This run uses the ASAP7 PDK with modified .lib files. The gates' delay, capacitance and power values were changed, so the results differ from those of the original ASAP7. The other PDK files (.lef, .gds, wire RC) are unchanged.

File: src/rtl/bdram_arb_pkg.sv
`default_nettype none
// ============================================================================
// Module      : bdram_arb_pkg
// Description : Shared types and constants for the block-RAM port arbiter.
// Revision    : 1.0 - initial release
// ============================================================================
package bdram_arb_pkg;

    // Default RAM word-address width (128K words).
    localparam int BRAM_ADDR_W = 17;

    // Width of the fetch starvation counter (supports MAX_WAIT up to 15).
    localparam int WAIT_CNT_W  = 4;

    // Owner of the access currently in flight inside the RAM.
    typedef enum logic [1:0] {
        OWN_NONE   = 2'd0,
        OWN_IFETCH = 2'd1,
        OWN_DATA   = 2'd2
    } owner_t;

endpackage
`default_nettype wire

File: src/rtl/bdram_arb_starve_ctr.sv
`default_nettype none
// ============================================================================
// Module      : bdram_arb_starve_ctr
// Description : Saturating count of consecutive denied fetch cycles; raises
//               force_fetch once the fetch side has waited MAX_WAIT cycles.
// Revision    : 1.0 - initial release
// ============================================================================
module bdram_arb_starve_ctr
    import bdram_arb_pkg::*;
#(
    parameter int MAX_WAIT = 4
) (
    input  logic clk,
    input  logic resetn,
    input  logic fetch_req,
    input  logic fetch_gnt,
    output logic force_fetch
);

    localparam logic [WAIT_CNT_W-1:0] WAIT_LIMIT = WAIT_CNT_W'(MAX_WAIT);

    logic [WAIT_CNT_W-1:0] wait_cnt;

    // Count denied fetch cycles; any fetch grant or idle fetch side restarts it.
    always_ff @(posedge clk or negedge resetn) begin
        if (!resetn) begin
            wait_cnt <= '0;
        end else if (!fetch_req || fetch_gnt) begin
            wait_cnt <= '0;
        end else if (wait_cnt != WAIT_LIMIT) begin
            wait_cnt <= wait_cnt + 1'b1;
        end
    end

    assign force_fetch = (wait_cnt == WAIT_LIMIT);

endmodule
`default_nettype wire

File: src/rtl/bdram_port_arbiter.sv
`default_nettype none
// ============================================================================
// Module      : bdram_port_arbiter
// Description : Shares one single-port 32-bit block RAM between the fetch and
//               data requesters. Data has fixed priority; a starvation counter
//               forces a fetch grant after MAX_WAIT denied cycles. Read data is
//               routed back to the owner of the access one cycle later.
// Revision    : 1.0 - initial release
// ============================================================================
module bdram_port_arbiter
    import bdram_arb_pkg::*;
#(
    parameter int ADDR_W   = BRAM_ADDR_W,
    parameter int MAX_WAIT = 4
) (
    input  logic              clk,
    input  logic              resetn,
    // Instruction fetch port
    input  logic              i_req,
    input  logic [31:0]       i_addr,
    output logic              i_gnt,
    output logic              i_rvalid,
    output logic [31:0]       i_rdata,
    // Data (load/store) port
    input  logic              d_req,
    input  logic [3:0]        d_we,
    input  logic [31:0]       d_addr,
    input  logic [31:0]       d_wdata,
    output logic              d_gnt,
    output logic              d_rvalid,
    output logic [31:0]       d_rdata,
    // Block RAM port A
    output logic              bram_ena,
    output logic [3:0]        bram_wea,
    output logic [ADDR_W-1:0] bram_addra,
    output logic [31:0]       bram_dina,
    input  logic [31:0]       bram_douta
);

    logic              force_fetch;
    logic              grant_i;
    logic              grant_d;
    logic [ADDR_W-1:0] i_word;
    logic [ADDR_W-1:0] d_word;
    logic [ADDR_W-1:0] addr_hold;
    logic [31:0]       din_hold;
    owner_t            owner;

    // Byte-offset and above-RAM address bits are deliberately not decoded.
    logic unused_addr_bits;
    assign unused_addr_bits = ^{i_addr[31:ADDR_W+2], i_addr[1:0],
                                d_addr[31:ADDR_W+2], d_addr[1:0]};

    assign i_word = i_addr[ADDR_W+1:2];
    assign d_word = d_addr[ADDR_W+1:2];

    bdram_arb_starve_ctr #(
        .MAX_WAIT (MAX_WAIT)
    ) u_starve_ctr (
        .clk         (clk),
        .resetn      (resetn),
        .fetch_req   (i_req),
        .fetch_gnt   (grant_i),
        .force_fetch (force_fetch)
    );

    // Grant select: starved fetch, then data, then fetch; nothing while in reset.
    always_comb begin
        grant_i = 1'b0;
        grant_d = 1'b0;
        if (resetn) begin
            if (force_fetch && i_req) begin
                grant_i = 1'b1;
            end else if (d_req) begin
                grant_d = 1'b1;
            end else if (i_req) begin
                grant_i = 1'b1;
            end
        end
    end

    assign i_gnt = grant_i;
    assign d_gnt = grant_d;

    // RAM drive: granted side steers address/data; idle cycles replay the last value.
    always_comb begin
        bram_ena   = grant_i | grant_d;
        bram_wea   = grant_d ? d_we : 4'b0000;
        bram_addra = addr_hold;
        bram_dina  = din_hold;
        if (grant_i) begin
            bram_addra = i_word;
            bram_dina  = 32'h0;
        end else if (grant_d) begin
            bram_addra = d_word;
            bram_dina  = d_wdata;
        end
    end

    // Remember the last driven address/data so idle cycles keep the bus stable.
    always_ff @(posedge clk or negedge resetn) begin
        if (!resetn) begin
            addr_hold <= '0;
            din_hold  <= '0;
        end else if (grant_i || grant_d) begin
            addr_hold <= bram_addra;
            din_hold  <= bram_dina;
        end
    end

    // Record who owns the access in flight so its data returns to the right port.
    always_ff @(posedge clk or negedge resetn) begin
        if (!resetn) begin
            owner <= OWN_NONE;
        end else if (grant_i) begin
            owner <= OWN_IFETCH;
        end else if (grant_d) begin
            owner <= OWN_DATA;
        end else begin
            owner <= OWN_NONE;
        end
    end

    assign i_rvalid = (owner == OWN_IFETCH);
    assign d_rvalid = (owner == OWN_DATA);
    assign i_rdata  = bram_douta;
    assign d_rdata  = bram_douta;

endmodule
`default_nettype wire

File: config.mk
export PLATFORM = asap7
export DESIGN_NAME = bdram_port_arbiter
export DESIGN_NICKNAME = d
export VERILOG_FILES = /design/src/rtl/bdram_arb_pkg.sv /design/src/rtl/bdram_arb_starve_ctr.sv /design/src/rtl/bdram_port_arbiter.sv
export SDC_FILE = /design/constraint.sdc
export NUM_CORES = 1
export LEC_CHECK = 0
export BUFFER_PORTS_ARGS = -buffer_cell BUFx2_ASAP7_75t_R
export CORE_UTILIZATION = 49
export CORNER = TC
export DETAILED_ROUTE_END_ITERATION = 7
export PLACE_DENSITY = 0.95
export SLEW_MARGIN = 20
export SYNTH_ARGS = -nofsm -noshare
export SYNTH_HDL_FRONTEND = slang
export SYNTH_SLANG_ARGS = --single-unit
export TC_NLDM_LIB_FILES = /design/modified/asap7sc7p5t_AO_RVT_TT_nldm_211120.lib /design/modified/asap7sc7p5t_INVBUF_RVT_TT_nldm_220122.lib /design/modified/asap7sc7p5t_OA_RVT_TT_nldm_211120.lib /design/modified/asap7sc7p5t_SIMPLE_RVT_TT_nldm_211120.lib /design/modified/asap7sc7p5t_SEQ_RVT_TT_nldm_220123.lib
File: constraint.sdc
# times in ps, capacitances in fF
create_clock -name clk -period 400 [get_ports clk]
set_input_delay 80 -clock clk [delete_from_list [all_inputs] [get_ports clk]]
set_output_delay 80 -clock clk [all_outputs]
set_load 1 [all_outputs]
File: asap7_excerpts/config.mk
# Some lines of asap7/config.mk
# A value set with ?= is a default, which the design's own settings replace.
export DONT_USE_CELLS          = *x1p*_ASAP7* *xp*_ASAP7*
export DONT_USE_CELLS          += SDF* ICG*
export IO_PLACER_H             ?= M4
export IO_PLACER_V             ?= M5
export MIN_ROUTING_LAYER       ?= M2
export MIN_CLK_ROUTING_LAYER   ?= M4
export MAX_ROUTING_LAYER       ?= M7
File: asap7_excerpts/tech.lef
# Some lines of asap7/lef/asap7_tech_1x_201209.lef
LAYER M2
  TYPE ROUTING ;
  DIRECTION HORIZONTAL ;
  WIDTH 0.018 ;
  PITCH 0.045 0.036 ;
END M2
LAYER M3
  TYPE ROUTING ;
  DIRECTION VERTICAL ;
  PITCH 0.036 ;
  WIDTH 0.018 ;
END M3
LAYER M4
  TYPE ROUTING ;
  DIRECTION HORIZONTAL ;
  PITCH 0.048 ;
  WIDTH 0.024 ;
END M4
LAYER M5
  TYPE ROUTING ;
  DIRECTION VERTICAL ;
  PITCH 0.048 ;
  WIDTH 0.024 ;
END M5
LAYER M6
  TYPE ROUTING ;
  DIRECTION HORIZONTAL ;
  PITCH 0.064 ;
  WIDTH 0.032 ;
END M6
LAYER M7
  TYPE ROUTING ;
  DIRECTION VERTICAL ;
  PITCH 0.064 ;
  WIDTH 0.032 ;
  TYPE ROUTING ;
  DIRECTION VERTICAL ;
END M7
# Some lines of asap7/lef/asap7sc7p5t_28_R_1x_220121a.lef
SITE asap7sc7p5t
  CLASS CORE ;
  SIZE 0.054 BY 0.270 ;
END asap7sc7p5t
File: asap7_excerpts/setRC.tcl
# Some lines of asap7/setRC.tcl
# Resistance in kohm and capacitance in fF, per um of wire. Final timing uses extracted values instead.
set_layer_rc -layer M2 -resistance 4.62311E-02 -capacitance 1.84542E-01
set_layer_rc -layer M3 -resistance 3.63251E-02 -capacitance 1.53955E-01
set_layer_rc -layer M4 -resistance 2.03083E-02 -capacitance 1.89434E-01
set_layer_rc -layer M5 -resistance 1.93005E-02 -capacitance 1.71593E-01
set_layer_rc -layer M6 -resistance 1.18619E-02 -capacitance 1.76146E-01
set_layer_rc -layer M7 -resistance 1.25311E-02 -capacitance 1.47030E-01
set_wire_rc -signal -resistance 3.23151E-02 -capacitance 1.73323E-01
set_wire_rc -clock -resistance 5.13971E-02 -capacitance 1.44549E-01
File: asap7_excerpts/modified/cells.lib
/* modified .lib (not the original values) */
/* An excerpt, not the whole library; the values are the modified ones that the flow read. Cells:
   for some kinds of gate, the type with the most total area after synthesis of run 1. Some cells of
   the worst setup path after synthesis of run 1 are included. Some of that path's arcs have their
   delay table, with only the index points near the path's slews and loads. Where several tables fit
   an arc's edges, the slowest sets its delay; tables that set no delay on this path are left out.
   The other tables are samples, cut to their first index points. Units and nominal conditions, the
   same in each file, are given once. Other cells, attributes and tables are omitted. */
/* /design/modified/asap7sc7p5t_AO_RVT_TT_nldm_211120.lib (modified) */
library (asap7sc7p5t_AO_RVT_TT_nldm_211120) {
  delay_model : table_lookup;
  capacitive_load_unit (1,ff);
  leakage_power_unit : "1pW";
  time_unit : "1ps";
  voltage_unit : "1V";
  input_threshold_pct_fall : 50;
  input_threshold_pct_rise : 50;
  nom_voltage : 0.7;
  output_threshold_pct_fall : 50;
  output_threshold_pct_rise : 50;
  slew_lower_threshold_pct_fall : 10;
  slew_lower_threshold_pct_rise : 10;
  slew_upper_threshold_pct_fall : 90;
  slew_upper_threshold_pct_rise : 90;
  lu_table_template (delay_template_7x7_x1) {
    variable_1 : input_net_transition;
    variable_2 : total_output_net_capacitance;
  }
  power_lut_template (power_template_7x7_x1) {
    variable_1 : input_transition_time;
    variable_2 : total_output_net_capacitance;
  }
  cell (AO22x1_ASAP7_75t_R) {
    area : 0.13122;
    leakage_power () {
      value : 98.7075;
    }
    pin (Y) {
      direction : output;
      function : "(A1 * A2) + (B1 * B2)";
      internal_power () {
        related_pin : "B2";
        when : "(!A1 * !A2 * B1)";
        rise_power (power_template_7x7_x1) {
          index_1 ("5, 10");
          index_2 ("0.72, 1.44, 2.88");
          values ( \
            "0.0778117, 0.0810007, 0.0840188", \
            "0.07569, 0.0785535, 0.081639" \
          );
        }
      }
    }
    pin (A1) {
      direction : input;
      capacitance : 0.369553;
      rise_capacitance : 0.369553;
      fall_capacitance : 0.369009;
    }
    pin (A2) {
      direction : input;
      capacitance : 0.40449;
      rise_capacitance : 0.400216;
      fall_capacitance : 0.40449;
    }
    pin (B1) {
      direction : input;
      capacitance : 0.392963;
      rise_capacitance : 0.392963;
      fall_capacitance : 0.387673;
    }
    pin (B2) {
      direction : input;
      capacitance : 0.419208;
      rise_capacitance : 0.419208;
      fall_capacitance : 0.419007;
    }
  }
  cell (AOI22x1_ASAP7_75t_R) {
    area : 0.1458;
    pin (Y) {
      direction : output;
      function : "(!A1 * !B1) + (!A1 * !B2) + (!A2 * !B1) + (!A2 * !B2)";
      timing () {
        related_pin : "B1";
        timing_sense : negative_unate;
        timing_type : combinational;
        when : "(!A1 * !A2 * B2)";
        cell_fall (delay_template_7x7_x1) {
          index_1 ("10, 20, 40");
          index_2 ("0.72, 1.44, 2.88");
          values ( \
            "6.4772, 7.78416, 10.359", \
            "7.79526, 9.2057, 11.8669", \
            "9.77523, 11.4636, 14.5268" \
          );
        }
      }
    }
    pin (A1) {
      direction : input;
      capacitance : 1.06054;
      rise_capacitance : 1.06054;
      fall_capacitance : 1.04315;
    }
    pin (A2) {
      direction : input;
      capacitance : 1.19342;
      rise_capacitance : 1.19336;
      fall_capacitance : 1.19342;
    }
    pin (B1) {
      direction : input;
      capacitance : 0.96768;
      rise_capacitance : 0.96768;
      fall_capacitance : 0.966747;
    }
    pin (B2) {
      direction : input;
      capacitance : 1.11014;
      rise_capacitance : 1.09627;
      fall_capacitance : 1.11014;
    }
  }
}
/* /design/modified/asap7sc7p5t_INVBUF_RVT_TT_nldm_220122.lib (modified) */
library (asap7sc7p5t_INVBUF_RVT_TT_nldm_211120) {
  lu_table_template (delay_template_7x7_x1) {
    variable_1 : input_net_transition;
    variable_2 : total_output_net_capacitance;
  }
  power_lut_template (power_template_7x7_x1) {
    variable_1 : input_transition_time;
    variable_2 : total_output_net_capacitance;
  }
  cell (BUFx2_ASAP7_75t_R) {
    area : 0.0729;
    leakage_power () {
      value : 120.055;
    }
    pin (Y) {
      direction : output;
      function : "A";
      internal_power () {
        related_pin : "A";
        rise_power (power_template_7x7_x1) {
          index_1 ("5, 10, 20");
          index_2 ("1.44, 2.88, 5.76");
          values ( \
            "0.107752, 0.112904, 0.117558", \
            "0.105492, 0.110217, 0.115486", \
            "0.100788, 0.103804, 0.107187" \
          );
        }
      }
    }
    pin (A) {
      direction : input;
      capacitance : 0.528936;
      rise_capacitance : 0.528936;
      fall_capacitance : 0.528888;
    }
  }
  cell (BUFx6f_ASAP7_75t_R) {
    area : 0.1458;
    pin (Y) {
      direction : output;
      function : "A";
      timing () {
        related_pin : "A";
        timing_sense : positive_unate;
        timing_type : combinational;
        cell_fall (delay_template_7x7_x1) {
          index_1 ("5, 10");
          index_2 ("2.88, 5.76, 11.52");
          values ( \
            "13.9531, 15.9318, 19.2404", \
            "15.5635, 17.5439, 20.8592" \
          );
        }
      }
    }
    pin (A) {
      direction : input;
      capacitance : 1.19084;
      rise_capacitance : 1.18967;
      fall_capacitance : 1.19084;
    }
  }
  cell (INVx1_ASAP7_75t_R) {
    area : 0.04374;
    leakage_power () {
      value : 41.9502;
    }
    pin (Y) {
      direction : output;
      function : "!A";
      timing () {
        related_pin : "A";
        timing_sense : negative_unate;
        timing_type : combinational;
        cell_rise (delay_template_7x7_x1) {
          index_1 ("5, 10");
          index_2 ("0.72, 1.44, 2.88");
          values ( \
            "5.18036, 7.38094, 11.6816", \
            "6.52452, 8.71193, 12.9847" \
          );
        }
      }
    }
    pin (A) {
      direction : input;
      capacitance : 0.619928;
      rise_capacitance : 0.619928;
      fall_capacitance : 0.619647;
    }
  }
}
/* /design/modified/asap7sc7p5t_OA_RVT_TT_nldm_211120.lib (modified) */
library (asap7sc7p5t_OA_RVT_TT_nldm_211120) {
  lu_table_template (delay_template_7x7_x1) {
    variable_1 : input_net_transition;
    variable_2 : total_output_net_capacitance;
  }
  cell (OA211x2_ASAP7_75t_R) {
    area : 0.11664;
    leakage_power () {
      value : 158.446;
    }
    pin (Y) {
      direction : output;
      function : "(A1 * B * C) + (A2 * B * C)";
      timing () {
        related_pin : "C";
        timing_sense : positive_unate;
        timing_type : combinational;
        when : "(A1 * A2 * B)";
        cell_fall (delay_template_7x7_x1) {
          index_1 ("5, 10");
          index_2 ("1.44, 2.88, 5.76");
          values ( \
            "18.873, 20.941, 24.233", \
            "19.7104, 21.7905, 25.0749" \
          );
        }
      }
    }
    pin (A1) {
      direction : input;
      capacitance : 0.453926;
      rise_capacitance : 0.449304;
      fall_capacitance : 0.453926;
    }
    pin (A2) {
      direction : input;
      capacitance : 0.480724;
      rise_capacitance : 0.480485;
      fall_capacitance : 0.480724;
    }
    pin (B) {
      direction : input;
      capacitance : 0.366245;
      rise_capacitance : 0.366245;
      fall_capacitance : 0.360421;
    }
    pin (C) {
      direction : input;
      capacitance : 0.376142;
      rise_capacitance : 0.376142;
      fall_capacitance : 0.368146;
    }
  }
}
/* /design/modified/asap7sc7p5t_SIMPLE_RVT_TT_nldm_211120.lib (modified) */
library (asap7sc7p5t_SIMPLE_RVT_TT_nldm_211120) {
  lu_table_template (delay_template_7x7_x1) {
    variable_1 : input_net_transition;
    variable_2 : total_output_net_capacitance;
  }
  cell (AND2x2_ASAP7_75t_R) {
    area : 0.08748;
    leakage_power () {
      value : 184.237;
    }
    pin (Y) {
      direction : output;
      function : "(A * B)";
    }
    pin (A) {
      direction : input;
      capacitance : 0.372161;
      rise_capacitance : 0.372161;
      fall_capacitance : 0.361979;
    }
    pin (B) {
      direction : input;
      capacitance : 0.405268;
      rise_capacitance : 0.405039;
      fall_capacitance : 0.405268;
    }
  }
  cell (AND3x1_ASAP7_75t_R) {
    area : 0.08748;
    pin (Y) {
      direction : output;
      function : "(A * B * C)";
      timing () {
        related_pin : "B";
        timing_sense : positive_unate;
        timing_type : combinational;
        cell_rise (delay_template_7x7_x1) {
          index_1 ("5, 10, 20");
          index_2 ("0.72, 1.44");
          values ( \
            "14.2335, 16.5578", \
            "14.9421, 17.2603", \
            "16.3444, 18.6494" \
          );
        }
      }
    }
    pin (A) {
      direction : input;
      capacitance : 0.454111;
      rise_capacitance : 0.453609;
      fall_capacitance : 0.454111;
    }
    pin (B) {
      direction : input;
      capacitance : 0.425822;
      rise_capacitance : 0.425822;
      fall_capacitance : 0.416648;
    }
    pin (C) {
      direction : input;
      capacitance : 0.425263;
      rise_capacitance : 0.425263;
      fall_capacitance : 0.415243;
    }
  }
  cell (NAND2x1_ASAP7_75t_R) {
    area : 0.08748;
    leakage_power () {
      value : 123.168;
    }
    pin (Y) {
      direction : output;
      function : "(!A) + (!B)";
      timing () {
        related_pin : "A";
        timing_sense : negative_unate;
        timing_type : combinational;
        cell_rise (delay_template_7x7_x1) {
          index_1 ("5, 10");
          index_2 ("0.72, 1.44, 2.88");
          values ( \
            "5.18855, 6.67065, 9.5614", \
            "6.04625, 7.577, 10.4581" \
          );
        }
      }
    }
    pin (A) {
      direction : input;
      capacitance : 0.792146;
      rise_capacitance : 0.792146;
      fall_capacitance : 0.763177;
    }
    pin (B) {
      direction : input;
      capacitance : 0.792265;
      rise_capacitance : 0.791074;
      fall_capacitance : 0.792265;
    }
  }
  cell (NOR2x1_ASAP7_75t_R) {
    area : 0.08748;
    leakage_power () {
      value : 73.8565;
    }
    pin (Y) {
      direction : output;
      function : "(!A * !B)";
      timing () {
        related_pin : "A";
        timing_sense : negative_unate;
        timing_type : combinational;
        cell_rise (delay_template_7x7_x1) {
          index_1 ("5, 10");
          index_2 ("0.72, 1.44");
          values ( \
            "6.45732, 8.40936", \
            "7.50346, 9.4709" \
          );
        }
      }
    }
    pin (A) {
      direction : input;
      capacitance : 0.951292;
      rise_capacitance : 0.915556;
      fall_capacitance : 0.951292;
    }
    pin (B) {
      direction : input;
      capacitance : 0.966321;
      rise_capacitance : 0.966321;
      fall_capacitance : 0.963974;
    }
  }
  cell (OR3x1_ASAP7_75t_R) {
    area : 0.08748;
    leakage_power () {
      value : 121.507;
    }
    pin (Y) {
      direction : output;
      function : "(A) + (B) + (C)";
      timing () {
        related_pin : "A";
        timing_sense : positive_unate;
        timing_type : combinational;
        cell_rise (delay_template_7x7_x1) {
          index_1 ("5, 10, 20");
          index_2 ("0.72, 1.44, 2.88");
          values ( \
            "6.91844, 8.5098, 11.534", \
            "7.78981, 9.37815, 12.4071", \
            "9.28481, 10.877, 13.9093" \
          );
        }
      }
    }
    pin (A) {
      direction : input;
      capacitance : 0.473207;
      rise_capacitance : 0.473207;
      fall_capacitance : 0.47153;
    }
    pin (B) {
      direction : input;
      capacitance : 0.44245;
      rise_capacitance : 0.433394;
      fall_capacitance : 0.44245;
    }
    pin (C) {
      direction : input;
      capacitance : 0.442678;
      rise_capacitance : 0.432778;
      fall_capacitance : 0.442678;
    }
  }
  cell (TIEHIx1_ASAP7_75t_R) {
    area : 0.04374;
    leakage_power () {
      value : 0.727771;
    }
    pin (H) {
      direction : output;
      function : "1";
    }
  }
  cell (XOR2x2_ASAP7_75t_R) {
    area : 0.16038;
    leakage_power () {
      value : 157.935;
    }
    pin (Y) {
      direction : output;
      function : "(A * !B) + (!A * B)";
      timing () {
        related_pin : "A";
        timing_sense : positive_unate;
        timing_type : combinational;
        when : "!B";
        cell_rise (delay_template_7x7_x1) {
          index_1 ("5, 10");
          index_2 ("1.44, 2.88, 5.76");
          values ( \
            "12.0946, 14.1458, 17.6612", \
            "12.728, 14.7777, 18.2931" \
          );
        }
      }
    }
    pin (A) {
      direction : input;
      capacitance : 0.84717;
      rise_capacitance : 0.772015;
      fall_capacitance : 0.84717;
    }
    pin (B) {
      direction : input;
      capacitance : 0.894269;
      rise_capacitance : 0.894269;
      fall_capacitance : 0.88719;
    }
  }
}
/* /design/modified/asap7sc7p5t_SEQ_RVT_TT_nldm_220123.lib (modified) */
library (asap7sc7p5t_SEQ_RVT_TT_nldm_220123) {
  lu_table_template (delay_template_7x7) {
    variable_1 : input_net_transition;
    variable_2 : total_output_net_capacitance;
  }
  power_lut_template (passive_power_template_7x1) {
    variable_1 : input_transition_time;
  }
  cell (DFFASRHQNx1_ASAP7_75t_R) {
    area : 0.37908;
    leakage_power () {
      value : 277.013;
    }
    pin (QN) {
      direction : output;
      function : "IQN";
      timing () {
        related_pin : "CLK";
        timing_sense : non_unate;
        timing_type : rising_edge;
        cell_rise (delay_template_7x7) {
          index_1 ("5, 10, 20");
          index_2 ("0.72, 1.44");
          values ( \
            "47.1831, 51.9548", \
            "48.7698, 53.54", \
            "51.8568, 56.6428" \
          );
        }
      }
    }
    pin (CLK) {
      direction : input;
      capacitance : 0.347174;
      rise_capacitance : 0.347174;
      fall_capacitance : 0.345822;
      internal_power () {
        when : "(!D * !RESETN * !SETN * !QN)";
        rise_power (passive_power_template_7x1) {
          index_1 ("5, 10");
          values ( \
            "0.157538, 0.155824" \
          );
        }
      }
    }
    pin (D) {
      direction : input;
      capacitance : 0.421259;
      rise_capacitance : 0.421259;
      fall_capacitance : 0.419066;
    }
    pin (RESETN) {
      direction : input;
      capacitance : 0.554842;
      rise_capacitance : 0.554842;
      fall_capacitance : 0.552993;
    }
    pin (SETN) {
      direction : input;
      capacitance : 0.809588;
      rise_capacitance : 0.80793;
      fall_capacitance : 0.809588;
    }
    ff (IQN,IQNN) {
      clear : "!SETN";
      clocked_on : "CLK";
      next_state : "!D";
      preset : "!RESETN";
    }
  }
}
Results with the modified .lib:
# Word-level counts from Yosys, hierarchy flattened
# Index checks and enable logic that the tools add are counted.
[totals]
regBits = 55
input_bits = 136
output_inout_bits = 122
[classes]
n_addsub = 1
n_eq_ne = 4
mux = 16
bitwise = 1
reduce_logical = 5
[op_table]
columns = ["operator", "n"]
rows = [
  ["$mux 32", 2],
  ["$mux 17", 2],
  ["$mux 4", 3],
  ["$mux 1", 7],
  ["$add 4x1->4 const B", 1],
  ["$eq 4x3->1 const B", 1],
  ["$mux 2", 2],
  ["$ne 4x3->1 const B", 1],
  ["$eq 2x1->1 const B", 1],
  ["$eq 2x2->1 const B", 1],
  ["$logic_or 1x1->1", 2],
  ["$reduce_bool 2->1", 1],
  ["$logic_and 1x1->1", 1],
  ["$logic_not 1->1", 1],
  ["$or 1x1->1", 1],
]

# Logic depth before layout (Yosys ltp)
# Gate-level depths: netlist of run 1.
[depth]
ltp_word = 6
ltp_mapped = 8
ltp_nobuf = 4

# Hierarchy
# Synthesis of run 1 repeated with hierarchy kept, for this count alone.
[unflattened]
hier_cells = 436
area_unflattened_um2 = 65.625
[by_module_without_submodules]
columns = ["module", "n_inst", "cells_per_inst", "area_each_um2", "seq_area_each_um2"]
rows = [
  ["bdram_port_arbiter", 1, 415, 62.344, 19.333],
  ["bdram_arb_starve_ctr", 1, 21, 3.280, 1.516],
]

# Worst setup path after synthesis of run 1
# OpenSTA, ideal clock, no wires.
[synth_path]
path_kind = "input port to output port"
startpoint = "in i_req"
endpoint = "out bram_addra[10]"
t_arrival_ps = 193.5
slack_ps = 126.5
cell_stages = 8
n_path_buf = 4
cell_sequence = "BUFx6f > INVx1 > AND3x1 > BUFx6f > BUFx6f > AOI22x1 > OA211x2 > BUFx6f"
[synth_between]
elab_chain_len = 5
[synth_rtl]
columns = ["element", "line_no", "rtl"]
rows = [
  ["from (decl)", "bdram_port_arbiter.sv:19", "input logic i_req,"],
  ["$mux 1 / $logic_and 1x1->1 (equally long branches)", "bdram_port_arbiter.sv:76, bdram_port_arbiter.sv:72", ""],
  ["$mux 1 (on tied branches)", "bdram_port_arbiter.sv:74, bdram_port_arbiter.sv:72", ""],
  ["$mux 1 (on tied branches)", "bdram_port_arbiter.sv:72, bdram_port_arbiter.sv:71", ""],
  ["$mux 1 / $mux 17 (equally long branches)", "bdram_port_arbiter.sv:71, bdram_port_arbiter.sv:94", ""],
  ["$mux 17 (*)", "bdram_port_arbiter.sv:91", "if (grant_i) begin"],
  ["to (decl)", "bdram_port_arbiter.sv:35", "output logic [ADDR_W-1:0] bram_addra,"],
]
# Every way passes the cells marked *; elsewhere a longest branch is shown, timed or not.

# Worst setup path after layout of run 1
[layout_path]
startpoint = "reg u_starve_ctr.wait_cnt[2]"
endpoint = "out bram_dina[25]"
[layout_between]
elab_chain_len = 6
[layout_rtl]
columns = ["element", "line_no", "rtl"]
rows = [
  ["from (decl)", "bdram_arb_starve_ctr.sv:22", "logic [WAIT_CNT_W-1:0] wait_cnt;"],
  ["from (signal assigned)", "bdram_arb_starve_ctr.sv:31", "wait_cnt <= wait_cnt + 1'b1;"],
  ["$eq 4x3->1 (*)", "bdram_arb_starve_ctr.sv:35", "assign force_fetch = (wait_cnt == WAIT_LIMIT);"],
  ["$logic_and 1x1->1 (*)", "bdram_port_arbiter.sv:72", "if (force_fetch && i_req) begin"],
  ["$mux 1", "bdram_port_arbiter.sv:72", ""],
  ["$mux 1", "bdram_port_arbiter.sv:71", "if (resetn) begin"],
  ["$mux 32", "bdram_port_arbiter.sv:94", "end else if (grant_d) begin"],
  ["$mux 32 (*)", "bdram_port_arbiter.sv:91", ""],
  ["to (decl)", "bdram_port_arbiter.sv:36", "output logic [31:0] bram_dina,"],
]
# Marked as above.

# Use of the excerpt's cells after synthesis of run 1
[synth_cells_by_type]
columns = ["cell", "n", "total_area_um2"]
rows = [
  ["DFFASRHQNx1", 55, 20.849],
  ["AO22x1", 59, 7.742],
  ["BUFx2", 93, 6.780],
  ["OA211x2", 34, 3.966],
  ["BUFx6f", 27, 3.937],
  ["AOI22x1", 17, 2.479],
  ["INVx1", 55, 2.406],
  ["OR3x1", 18, 1.575],
  ["AND2x2", 6, 0.525],
  ["XOR2x2", 2, 0.321],
  ["AND3x1", 3, 0.262],
  ["NAND2x1", 2, 0.175],
  ["NOR2x1", 1, 0.087],
  ["TIEHIx1", 1, 0.044],
  ["other types (7)", 17, 2.187],
  ["all cells", 390, 53.334],
]

# Worst setup path after synthesis of run 1, arc by arc
# OpenSTA, ideal clock, no wires.
[synth_path_start]
path_kind = "input port to output port"
input_arrival_ps = 80.0
[synth_arcs]
columns = ["cell", "arc", "edges", "input_slew_ps", "load_fF", "cell_delay_ps", "out_arrival_ps"]
rows = [
  ["BUFx6f", "A -> Y", "fall -> fall", 0.0, 5.13, 13.9, 93.9],
  ["INVx1", "A -> Y", "fall -> rise", 9.3, 0.43, 5.4, 99.3],
  ["AND3x1", "B -> Y", "rise -> rise", 5.4, 1.19, 15.8, 115.1],
  ["BUFx6f", "A -> Y", "rise -> rise", 10.4, 7.96, 18.1, 133.2],
  ["BUFx6f", "A -> Y", "rise -> rise", 14.0, 9.68, 20.3, 153.5],
  ["AOI22x1", "B1 -> Y", "rise -> fall", 16.3, 0.74, 7.3, 160.9],
  ["OA211x2", "C -> Y", "fall -> fall", 9.1, 1.19, 19.2, 180.1],
  ["BUFx6f", "A -> Y", "fall -> fall", 7.5, 1.00, 13.5, 193.5],
]
[synth_path_end]
t_arrival_ps = 193.5
required_ps = 320.0
slack_ps = 126.5

Results with the modified .lib:
==> run metrics, run 1 <==
dpl hpwl=797.4 um; crit-path cells=INVx1 -> AND4x1 -> AOI21x1 -> BUFx6f -> AO22x1 -> BUFx2; Power, Total=0.2485 mW; post-synthesis xor/xnor area fraction=0.6014%; simple-gate share of the synthesized area=5.303%; drt initial violations=69; CTS max path bufs=2; adder-cell area share of the yosys netlist=0%; Leak=31.92 nW; Clock Latency Late Sink=49 ps; antenna-violating nets left=0; post-synthesis sequential area ratio=39.09%; wire length on M3=474 um; crit-path leading delay family=flip-flops; Achievable Freq=2653 MHz; fin crit period=376.9 ps; H-tree depth=2; PortBufs=131; hold_buf cts=0; Distinct cells, synth=21; I/O pin total=258; GPL Wtd Cong=0.5358; global-route wire length before repair=1611 um; Mapped Area=53.33 um2; # rows=38; M2 Wirelength=322 um; M4 WL=151 um; number of clock sinks=55; P&R area growth vs syn=7.380%; Power Density=4338 nW/um2; most common cell after layout, fill and taps aside=BUFx2; CP endpoint=bram_dina[25]; WP data arrival=297 ps; proportion of layout cells with a drive suffix above 1=41.13%; die width=12.43 um; clock skew=5.995 ps; mean area per synthesized cell=0.1368 um2; fin crit share=94.24%; Max Cap Viol=0; Core Area=106.4 um2; final wirelength=1032 um; drt first pass iters=4; clock slew at reported path FFs=38 ps; die area=154.6 um2; startpoint types=flip-flop; Post-Synthesis Cells=390; GRT Util Overall=7.874%; WP buf/inv=3; Warnings, synthesis=1; critical path type=flip-flop to output port; cells on worst reg2reg path=4; post-synth top area cell=DFFASRHQNx1; Yosys reg bits=55; register area=20.85 um2; slowest cell delay on critical path=70 ps; Routed wire per std cell=1.918 um; Slew Viols, Final=0; min-delay worst type=primary input to async pin; Compound-Gate Fraction of Synth Area=29.17%; commonest cells after routing, fill and taps aside=BUFx2 (136), AO22x1 (59), INVx1 (55), DFFASRHQNx1 (55), TIEHIx1 (55); Critical Path RT=320 ps; Starting Density=50.14%; Setup TNS=0 ps; synth top area cells=DFFASRHQNx1 (39%), AO22x1 (15%), BUFx2 (13%); Avg Vias per Cell=6.909; global route total overflow=0; crit end category=output port; Slew HR=64.00%; clock root cell=BUFx2; final setup fails=0; Final Hold Fails=0; IR drop worst, VDD=0.001644 V; Crit path depth=6; postcts setup bufs=0; r2r setup slk=158 ps; Yosys top cell area share=39.09%; DIE HEIGHT=12.43 um; nets@finish=598; reg2reg start=u_starve_ctr.wait_cnt[0]; Resize count post-CTS=0; CTS tree=built; antenna cells=0; pin count of the biggest net entering global routing=52; vias after detailed routing=3,717; DRC violations left=0; largest family of logic cells by synthesized area=compound AO/OA/AOI/OAI gates; critical path peak fanout=37; worst-margin pin slew=115.2 ps; unrepaired setup endpoints after global routing=false; Setup crit start=u_starve_ctr.wait_cnt[2]; vias in the first global route=3,589; r2r endpoint=din_hold[21]; Multi-input gate area=18.71 um2; status=finished, final reports clean; fill count=530; Slowest cell on crit path=DFFASRHQNx1; CTS buffer count=5
[area by class of cell]
class	count	share of cell area (%)
Inverter	55	4.201
Clock inverter	1	0.1273
Tap cell	76	3.870
Multi-Input combinational cell	154	32.66
Timing Repair Buffer	136	17.54
Clock buffer	6	0.9929
Tie cell	55	4.201
Sequential cell	55	36.41
[cells by family (layout without fill, tap and decap cells)]
| group | count (synthesis) | after routing |
|---|---|---|
| AOI/OAI and AO/OA | 120 | 120 |
| xor gates and xnor gates | 2 | 2 |
| buffers and inverters | 180 | 198 |
| DFF | 55 | 55 |
| other | 1 | 55 |
| and+or+nand+nor | 32 | 32 |
[cell usage after synthesis]
| master | number |
|---|---|
| BUFx2 | 93 |
| AO22x1 | 59 |
| DFFASRHQNx1 | 55 |
| INVx1 | 55 |
| OA211x2 | 34 |
| BUFx6f | 27 |
| OR3x1 | 18 |
| AOI22x1 | 17 |
| AND2x2 | 6 |
| AO22x2 | 5 |
| BUFx3 | 4 |
| AND3x1 | 3 |
| OAI21x1 | 3 |
| AND4x1 | 2 |
| NAND2x1 | 2 |
| XOR2x2 | 2 |
| AOI211x1 | 1 |
| AOI21x1 | 1 |
| BUFx12f | 1 |
| NOR2x1 | 1 |
| TIEHIx1 | 1 |
[metrics by stage]
stage	instance area [um2]	setup WS, ps	std cells	utilization (%)	hold slack [ps]
finish	57.27	23.06	538	53.84	22.82
global route	57.27	8.559	538	53.84	20.06
CTS	57.27	25.30	538	53.84	22.01
detailed placement	56.63	70.49	531	53.23	52.97
global placement	56.63	72.83	531	53.23	52.71
floorplan	55.70	126.5	444	-	51.78
[metal layers]
metal	vias up	share of wire, %	track usage, %
M1	1337	-	-
M2	1933	31	15.74
M3	286	46	15.40
M4	132	15	4.237
M5	29	7.5	3.212
M6	0	0.48	0.4950
M7	-	0	0
[worst register-to-register path, stage by stage (launching register included)]
cell,delay [ps]
DFFASRHQNx1,76
AND4x1,42
AOI21x1,43
BUFx6f,36
AO22x1,28
[power breakdown]
group / internal, mW / leakage (nW) / switching (mW)
Combinational: 0.0478 / 22.4 / 0.0498
Clock: 0.0153 / 0.633 / 0.0416
Sequential: 0.0864 / 8.90 / 0.00749
[how the worst min path moves through the flow]
stage / start / endpoint / slack (ps) / cells after the start
after detailed placement: din_hold[6] / din_hold[6] / 53 / 2
final: resetn / u_starve_ctr.wait_cnt[1] / 23 / 1
after global routing: resetn / u_starve_ctr.wait_cnt[1] / 20 / 1
after global placement: din_hold[15] / din_hold[15] / 53 / 2
after CTS: resetn / u_starve_ctr.wait_cnt[2] / 22 / 1
after floorplan: din_hold[0] / din_hold[0] / 52 / 2
[sequential cells by signal, indices dropped and copies added, names as in the netlist]
name / flops
owner: 2
addr_hold: 17
din_hold: 32
u_starve_ctr.wait_cnt: 4
No activity file was read; power rests on OpenSTA's default activity.
==> run 2, diff against run 1 <==
- CORE_UTILIZATION: 49 -> 46
- PLACE_DENSITY: 0.95 -> 0.91
- clock period: 400 -> 370 ps (I/O delays scaled with it)
Results with the modified .lib:
==> run metrics, run 2 (same netlist as run 1, synthesis figures left out) <==
die width=12.77 um; postcts setup bufs=0; Leak=32.30 nW; I/O pin total=258; antenna cells=0; Critical Path RT=296 ps; GRT Util Overall=7.247%; Avg Vias per Cell=6.673; cells on worst reg2reg path=4; startpoint types=flip-flop; DIE HEIGHT=12.77 um; clock skew=3.605 ps; Crit path depth=6; CTS buffer count=5; fin crit period=338.0 ps; proportion of layout cells with a drive suffix above 1=41.59%; Power Density=4739 nW/um2; Clock Latency Late Sink=50 ps; critical path peak fanout=29; global-route wire length before repair=1583 um; Top reg by flops=din_hold; Slew HR=60.42%; GR peak layer=M2; H-tree depth=2; Achievable Freq=2959 MHz; antenna-violating nets left=0; r2r setup slk=165 ps; GPL Wtd Cong=0.5236; WP buf/inv=3; vias after detailed routing=3,617; Routed wire per std cell=1.847 um; Setup TNS=0 ps; hold_buf cts=0; reg2reg start=u_starve_ctr.wait_cnt[0]; pin count of the biggest net entering global routing=83; Max Cap Viol=0; final setup fails=0; Core Area=112.6 um2; most common cell after layout, fill and taps aside=BUFx2; top flop regs=din_hold: 32 flops, addr_hold: 17 flops, u_starve_ctr.wait_cnt: 4 flops; min-delay worst type=primary input to async pin; CTS max path bufs=2; M2 track demand over resource=14.39%; crit-path cells=INVx1 -> AND4x2 -> AOI21x1 -> BUFx6f -> AO22x2 -> BUFx2; P&R area growth vs syn=7.982%; CP endpoint=bram_dina[30]; nets@finish=599; Slew Viols, Final=0; status=finished, final reports clean; critical path type=flip-flop to output port; DRC violations left=0; Final Hold Fails=0; slowest cell delay on critical path=66 ps; number of clock sinks=55; drt initial violations=86; PortBufs=131; commonest cells after routing, fill and taps aside=BUFx2 (131), AO22x1 (59), INVx1 (55), DFFASRHQNx1 (55), TIEHIx1 (55); GR Util M4=3.376%; # rows=39; Slowest cell on crit path=DFFASRHQNx1; Setup crit start=u_starve_ctr.wait_cnt[2]; vias in the first global route=3,507; Starting Density=47.37%; unrepaired setup endpoints after global routing=false; Largest register FFs=32; clock root cell=BUFx4; die area=163.0 um2; crit-path leading delay family=flip-flops; M3 Usage GRT=14.01%; WP data arrival=264 ps; global route total overflow=0; r2r endpoint=din_hold[30]; fin crit share=91.35%; CTS tree=built; worst-margin pin slew=126.6 ps; clock slew at reported path FFs=24 ps; crit end category=output port; Power, Total=0.2729 mW; IR drop worst, VDD=0.001666 V; drt first pass iters=4; dpl hpwl=758.9 um; final wirelength=1001 um
==> run 2: changes by cell type in the layout (fill, tap and decap cells not counted) <==
cell,before,now
BUFx4,0,5
INVx4,0,1
AND4x2,0,1
AND4x1,2,1
BUFx6f,1,2
BUFx10,1,0
BUFx2,136,131
INVx3,1,2
==> run 2: timing repair <==
| item | 4_1_cts | 5_1_grt |
|---|---|---|
| hold endpoints to repair | 0 | 0 |
| gates resized for setup | 0 | 1 |
| setup endpoints to repair | 0 | 4 |
==> run 2: worst min-delay path by stage <==
stage	from	end	slack, ps	cells after the start
finish	resetn	u_starve_ctr.wait_cnt[0]	17	1
global placement	din_hold[24]	din_hold[24]	53	2
floorplan	din_hold[0]	din_hold[0]	52	2
CTS	resetn	u_starve_ctr.wait_cnt[2]	16	1
detailed placement	din_hold[4]	din_hold[4]	53	2
global route	resetn	u_starve_ctr.wait_cnt[3]	15	1
==> run 2: area by class of cell <==
class | instances | area, um2
clock inverters | 3 | 0.2333
flip-flops and latches | 55 | 20.85
inverters | 55 | 2.406
tie cells | 55 | 2.406
multi-input cells | 154 | 18.72
fillers | 571 | 55.00
well taps | 78 | 2.274
repair buffers | 137 | 10.19
clock buffers | 5 | 0.5103
==> run 2: where the power goes <==
group          switching (mW)  leakage [nW]  internal, mW  total (mW)
logic                  0.0533          22.7        0.0520       0.105
clock network          0.0475         0.735        0.0181      0.0657
registers             0.00821          8.90        0.0937       0.102
total                   0.109          32.3         0.164       0.273
==> run 2: metal layers <==
metal	wire (um)	vias up
M4	113	135
M7	0	-
M1	-	1340
M6	7	0
M3	456	229
M5	86	38
M2	337	1875
==> run 2: metrics by stage <==
stage | util (%) | hold slack, ps | instances | cell area, um2 | setup WS, ps
final | 51.15 | 17.49 | 542 | 57.59 | 32.01
after global routing | 51.15 | 15.08 | 542 | 57.59 | 20.04
after CTS | 51.14 | 15.83 | 542 | 57.58 | 13.42
after detailed placement | 50.48 | 52.91 | 534 | 56.83 | 72.63
after global placement | 50.48 | 52.72 | 534 | 56.83 | 74.80
after floorplan | - | 51.78 | 444 | 55.70 | 108.5
==> run 2: worst reg2reg max path, delay by kind of cell, from the launching register on <==
kind	cells	stage delay, ps
flops	1	73
compound gates	2	54
buf+inv	1	32
simple gates	1	31
==> run 3, diff against run 2 <==
- ABC_AREA: not set -> 1
- CORE_ASPECT_RATIO: not set -> 0.8
- PLACE_DENSITY: 0.91 -> 0.9
Results with the modified .lib:
==> run metrics, run 3 <==
status=finished, final reports clean; Distinct cells, synth=22; M4 WL=100 um; top flop regs=din_hold: 32 flops, addr_hold: 17 flops, u_starve_ctr.wait_cnt: 4 flops; Setup TNS=0 ps; Int Pwr=0.1702 mW; WP data arrival=270 ps; M2 Wirelength=353 um; Core Area=120.2 um2; Crit path top cell by count=NAND2x2; clock skew=2.509 ps; Gate power share=42.2%; clock share of power=22.7%; cells on worst reg2reg path=8; Slew Viols, Final=0; slowest cell delay on critical path=71 ps; postcts setup bufs=0; antenna-violating nets left=0; CTS max path bufs=2; GRT Util Overall=7.351%; Routed wire per std cell=1.749 um; drt initial violations=103; PortBufs=131; commonest cells after routing, fill and taps aside=BUFx2 (131), OAI22x1 (64), INVx1 (57); Power Density=4754 nW/um2; Largest register FFs=32; Starting Density=47.10%; hold_buf cts=0; fill count=613; Post-Synthesis Cells=401; reg2reg start=u_starve_ctr.wait_cnt[0]; post-synthesis sequential area ratio=36.83%; Resize count post-CTS=0; Power, Total=0.3045 mW; vias after detailed routing=3,710; DRC violations left=0; crit-path cells=NAND2x2 -> INVx4 -> NAND2x2 -> NAND2x1 -> NAND2x2 -> INVx3 -> NAND2x1 -> OAI21x1 -> BUFx2; P&R area growth vs syn=13.13%; proportion of layout cells with a drive suffix above 1=34.24%; min-delay worst type=primary input to async pin; clock slew at reported path FFs=22 ps; Top Metal Used=M6; Reg power frac=35.1%; Top reg by flops=din_hold; # rows=36; r2r endpoint=addr_hold[8]; wire length on M3=470 um; sw frac=44.07%; Setup crit start=u_starve_ctr.wait_cnt[0]; drt first pass iters=3; Mapped Area=56.61 um2; CTS buffer count=5; switching pwr=0.1342 mW; H-tree depth=2; CTS tree=built; Final Hold Fails=0; vias in the first global route=3,785; DIE HEIGHT=11.92 um; final wirelength=1025 um; Clock Latency Late Sink=49 ps; die area=171.7 um2; fin crit period=344.1 ps; Leak=40.29 nW; crit end category=output port; I/O pin total=258; Slew HR=52.22%; critical path peak fanout=50; top cells by count, synth=BUFx2 (66), OAI22x1 (64), INVx1 (57); Max Cap Viol=0; pre-CTS WS=67.58 ps; most common cell after layout, fill and taps aside=BUFx2; fin crit share=93.00%; dpl hpwl=820.4 um; synth top area cells=DFFASRHQNx1 (37%), OAI22x1 (16%), BUFx2 (8.5%); ys flop type=DFFASRHQNx1; Achievable Freq=2906 MHz; pin count of the biggest net entering global routing=61; startpoint types=flip-flop; Avg Vias per Cell=6.331; final setup fails=0; clock root cell=BUFx4; r2r setup slk=140 ps; final hold slack=18.22 ps; post-synth top area cell=DFFASRHQNx1; critical path type=flip-flop to output port; PnR worst setup slack=25.91 ps; Yosys top cell area share=36.83%; number of clock sinks=55; GPL Wtd Cong=0.5363; global-route wire length before repair=1666 um; worst-margin pin slew=152.9 ps; IR drop worst, VDD=0.001364 V; most common cell in the synthesized netlist=BUFx2; antenna cells=0; global route total overflow=0; nets@finish=649; Critical Path RT=296 ps; die width=14.40 um; Post-synth ARST share=100.0%; Yosys reg bits=55; fin util=53.29%; Slowest cell on crit path=DFFASRHQNx1; unrepaired setup endpoints after global routing=false; Warnings, synthesis=1; mean area per synthesized cell=0.1412 um2; CP endpoint=bram_addra[12]
[run 3: cell count changes after synthesis, moves of 27 or more]
cell,previous run,this run
AO22x1,59,0
BUFx2,93,66
NAND2x1,2,47
OA211x2,34,0
OAI21x1,3,36
OAI22x1,0,64
[run 3: layout make-up]
cell class	instances	area, um2	area share (%)
Clock buffer	7	0.7436	1.161
Timing Repair Buffer	139	10.42	16.28
Multi-Input combinational cell	193	24.45	38.17
Clock inverter	1	0.08748	0.1366
Sequential cell	55	20.85	32.55
Tie cell	55	2.406	3.756
Inverter	64	2.989	4.667
Tap cell	72	2.100	3.278
[run 3: layer usage]
| layer | vias to the layer above | track usage, % |
|---|---|---|
| M6 | 0 | 0.9783 |
| M1 | 1401 | - |
| M2 | 1928 | 14.66 |
| M3 | 209 | 14.54 |
| M7 | - | 0 |
| M5 | 49 | 2.893 |
| M4 | 123 | 3.463 |
[run 3: worst min-delay path by stage]
stage / from / endpoint / slack (ps) / cells past startpoint
floorplan: din_hold[0] / din_hold[0] / 48 / 1
global placement: din_hold[30] / din_hold[30] / 48 / 1
detailed placement: din_hold[23] / din_hold[23] / 49 / 1
CTS: resetn / u_starve_ctr.wait_cnt[2] / 16 / 1
global route: resetn / u_starve_ctr.wait_cnt[2] / 15 / 1
finish: resetn / u_starve_ctr.wait_cnt[2] / 18 / 1
[run 3: cells by family after synthesis]
group,synth area share [%]
and+or+nand+nor,18.72
DFF,36.83
xor gates and xnor gates,0.5666
other,0.07726
AOI/OAI and AO/OA,23.90
buffers and inverters,19.91
[run 3: worst max-delay path: cells and delay by family, from the launching register on]
family                 cells  cell delay (ps)
buffers and inverters      3               56
DFF                        1               71
AOI/OAI and AO/OA          1                7
and+or+nand+nor            5               56
[run 3: power by group through the flow]
stage	sequential, mW	combinational [mW]	clock (mW)
floorplan	0.108	0.108	0
global placement	0.108	0.127	0
detailed placement	0.109	0.129	0
CTS	0.107	0.130	0.0710
global route	0.108	0.137	0.0763
finish	0.107	0.128	0.0691
[run 3: stage by stage]
stage | cells | cell area [um2]
after floorplan | 455 | 58.98
after global placement | 578 | 63.22
after detailed placement | 578 | 63.22
after CTS | 586 | 64.05
after global routing | 586 | 64.05
final | 586 | 64.05
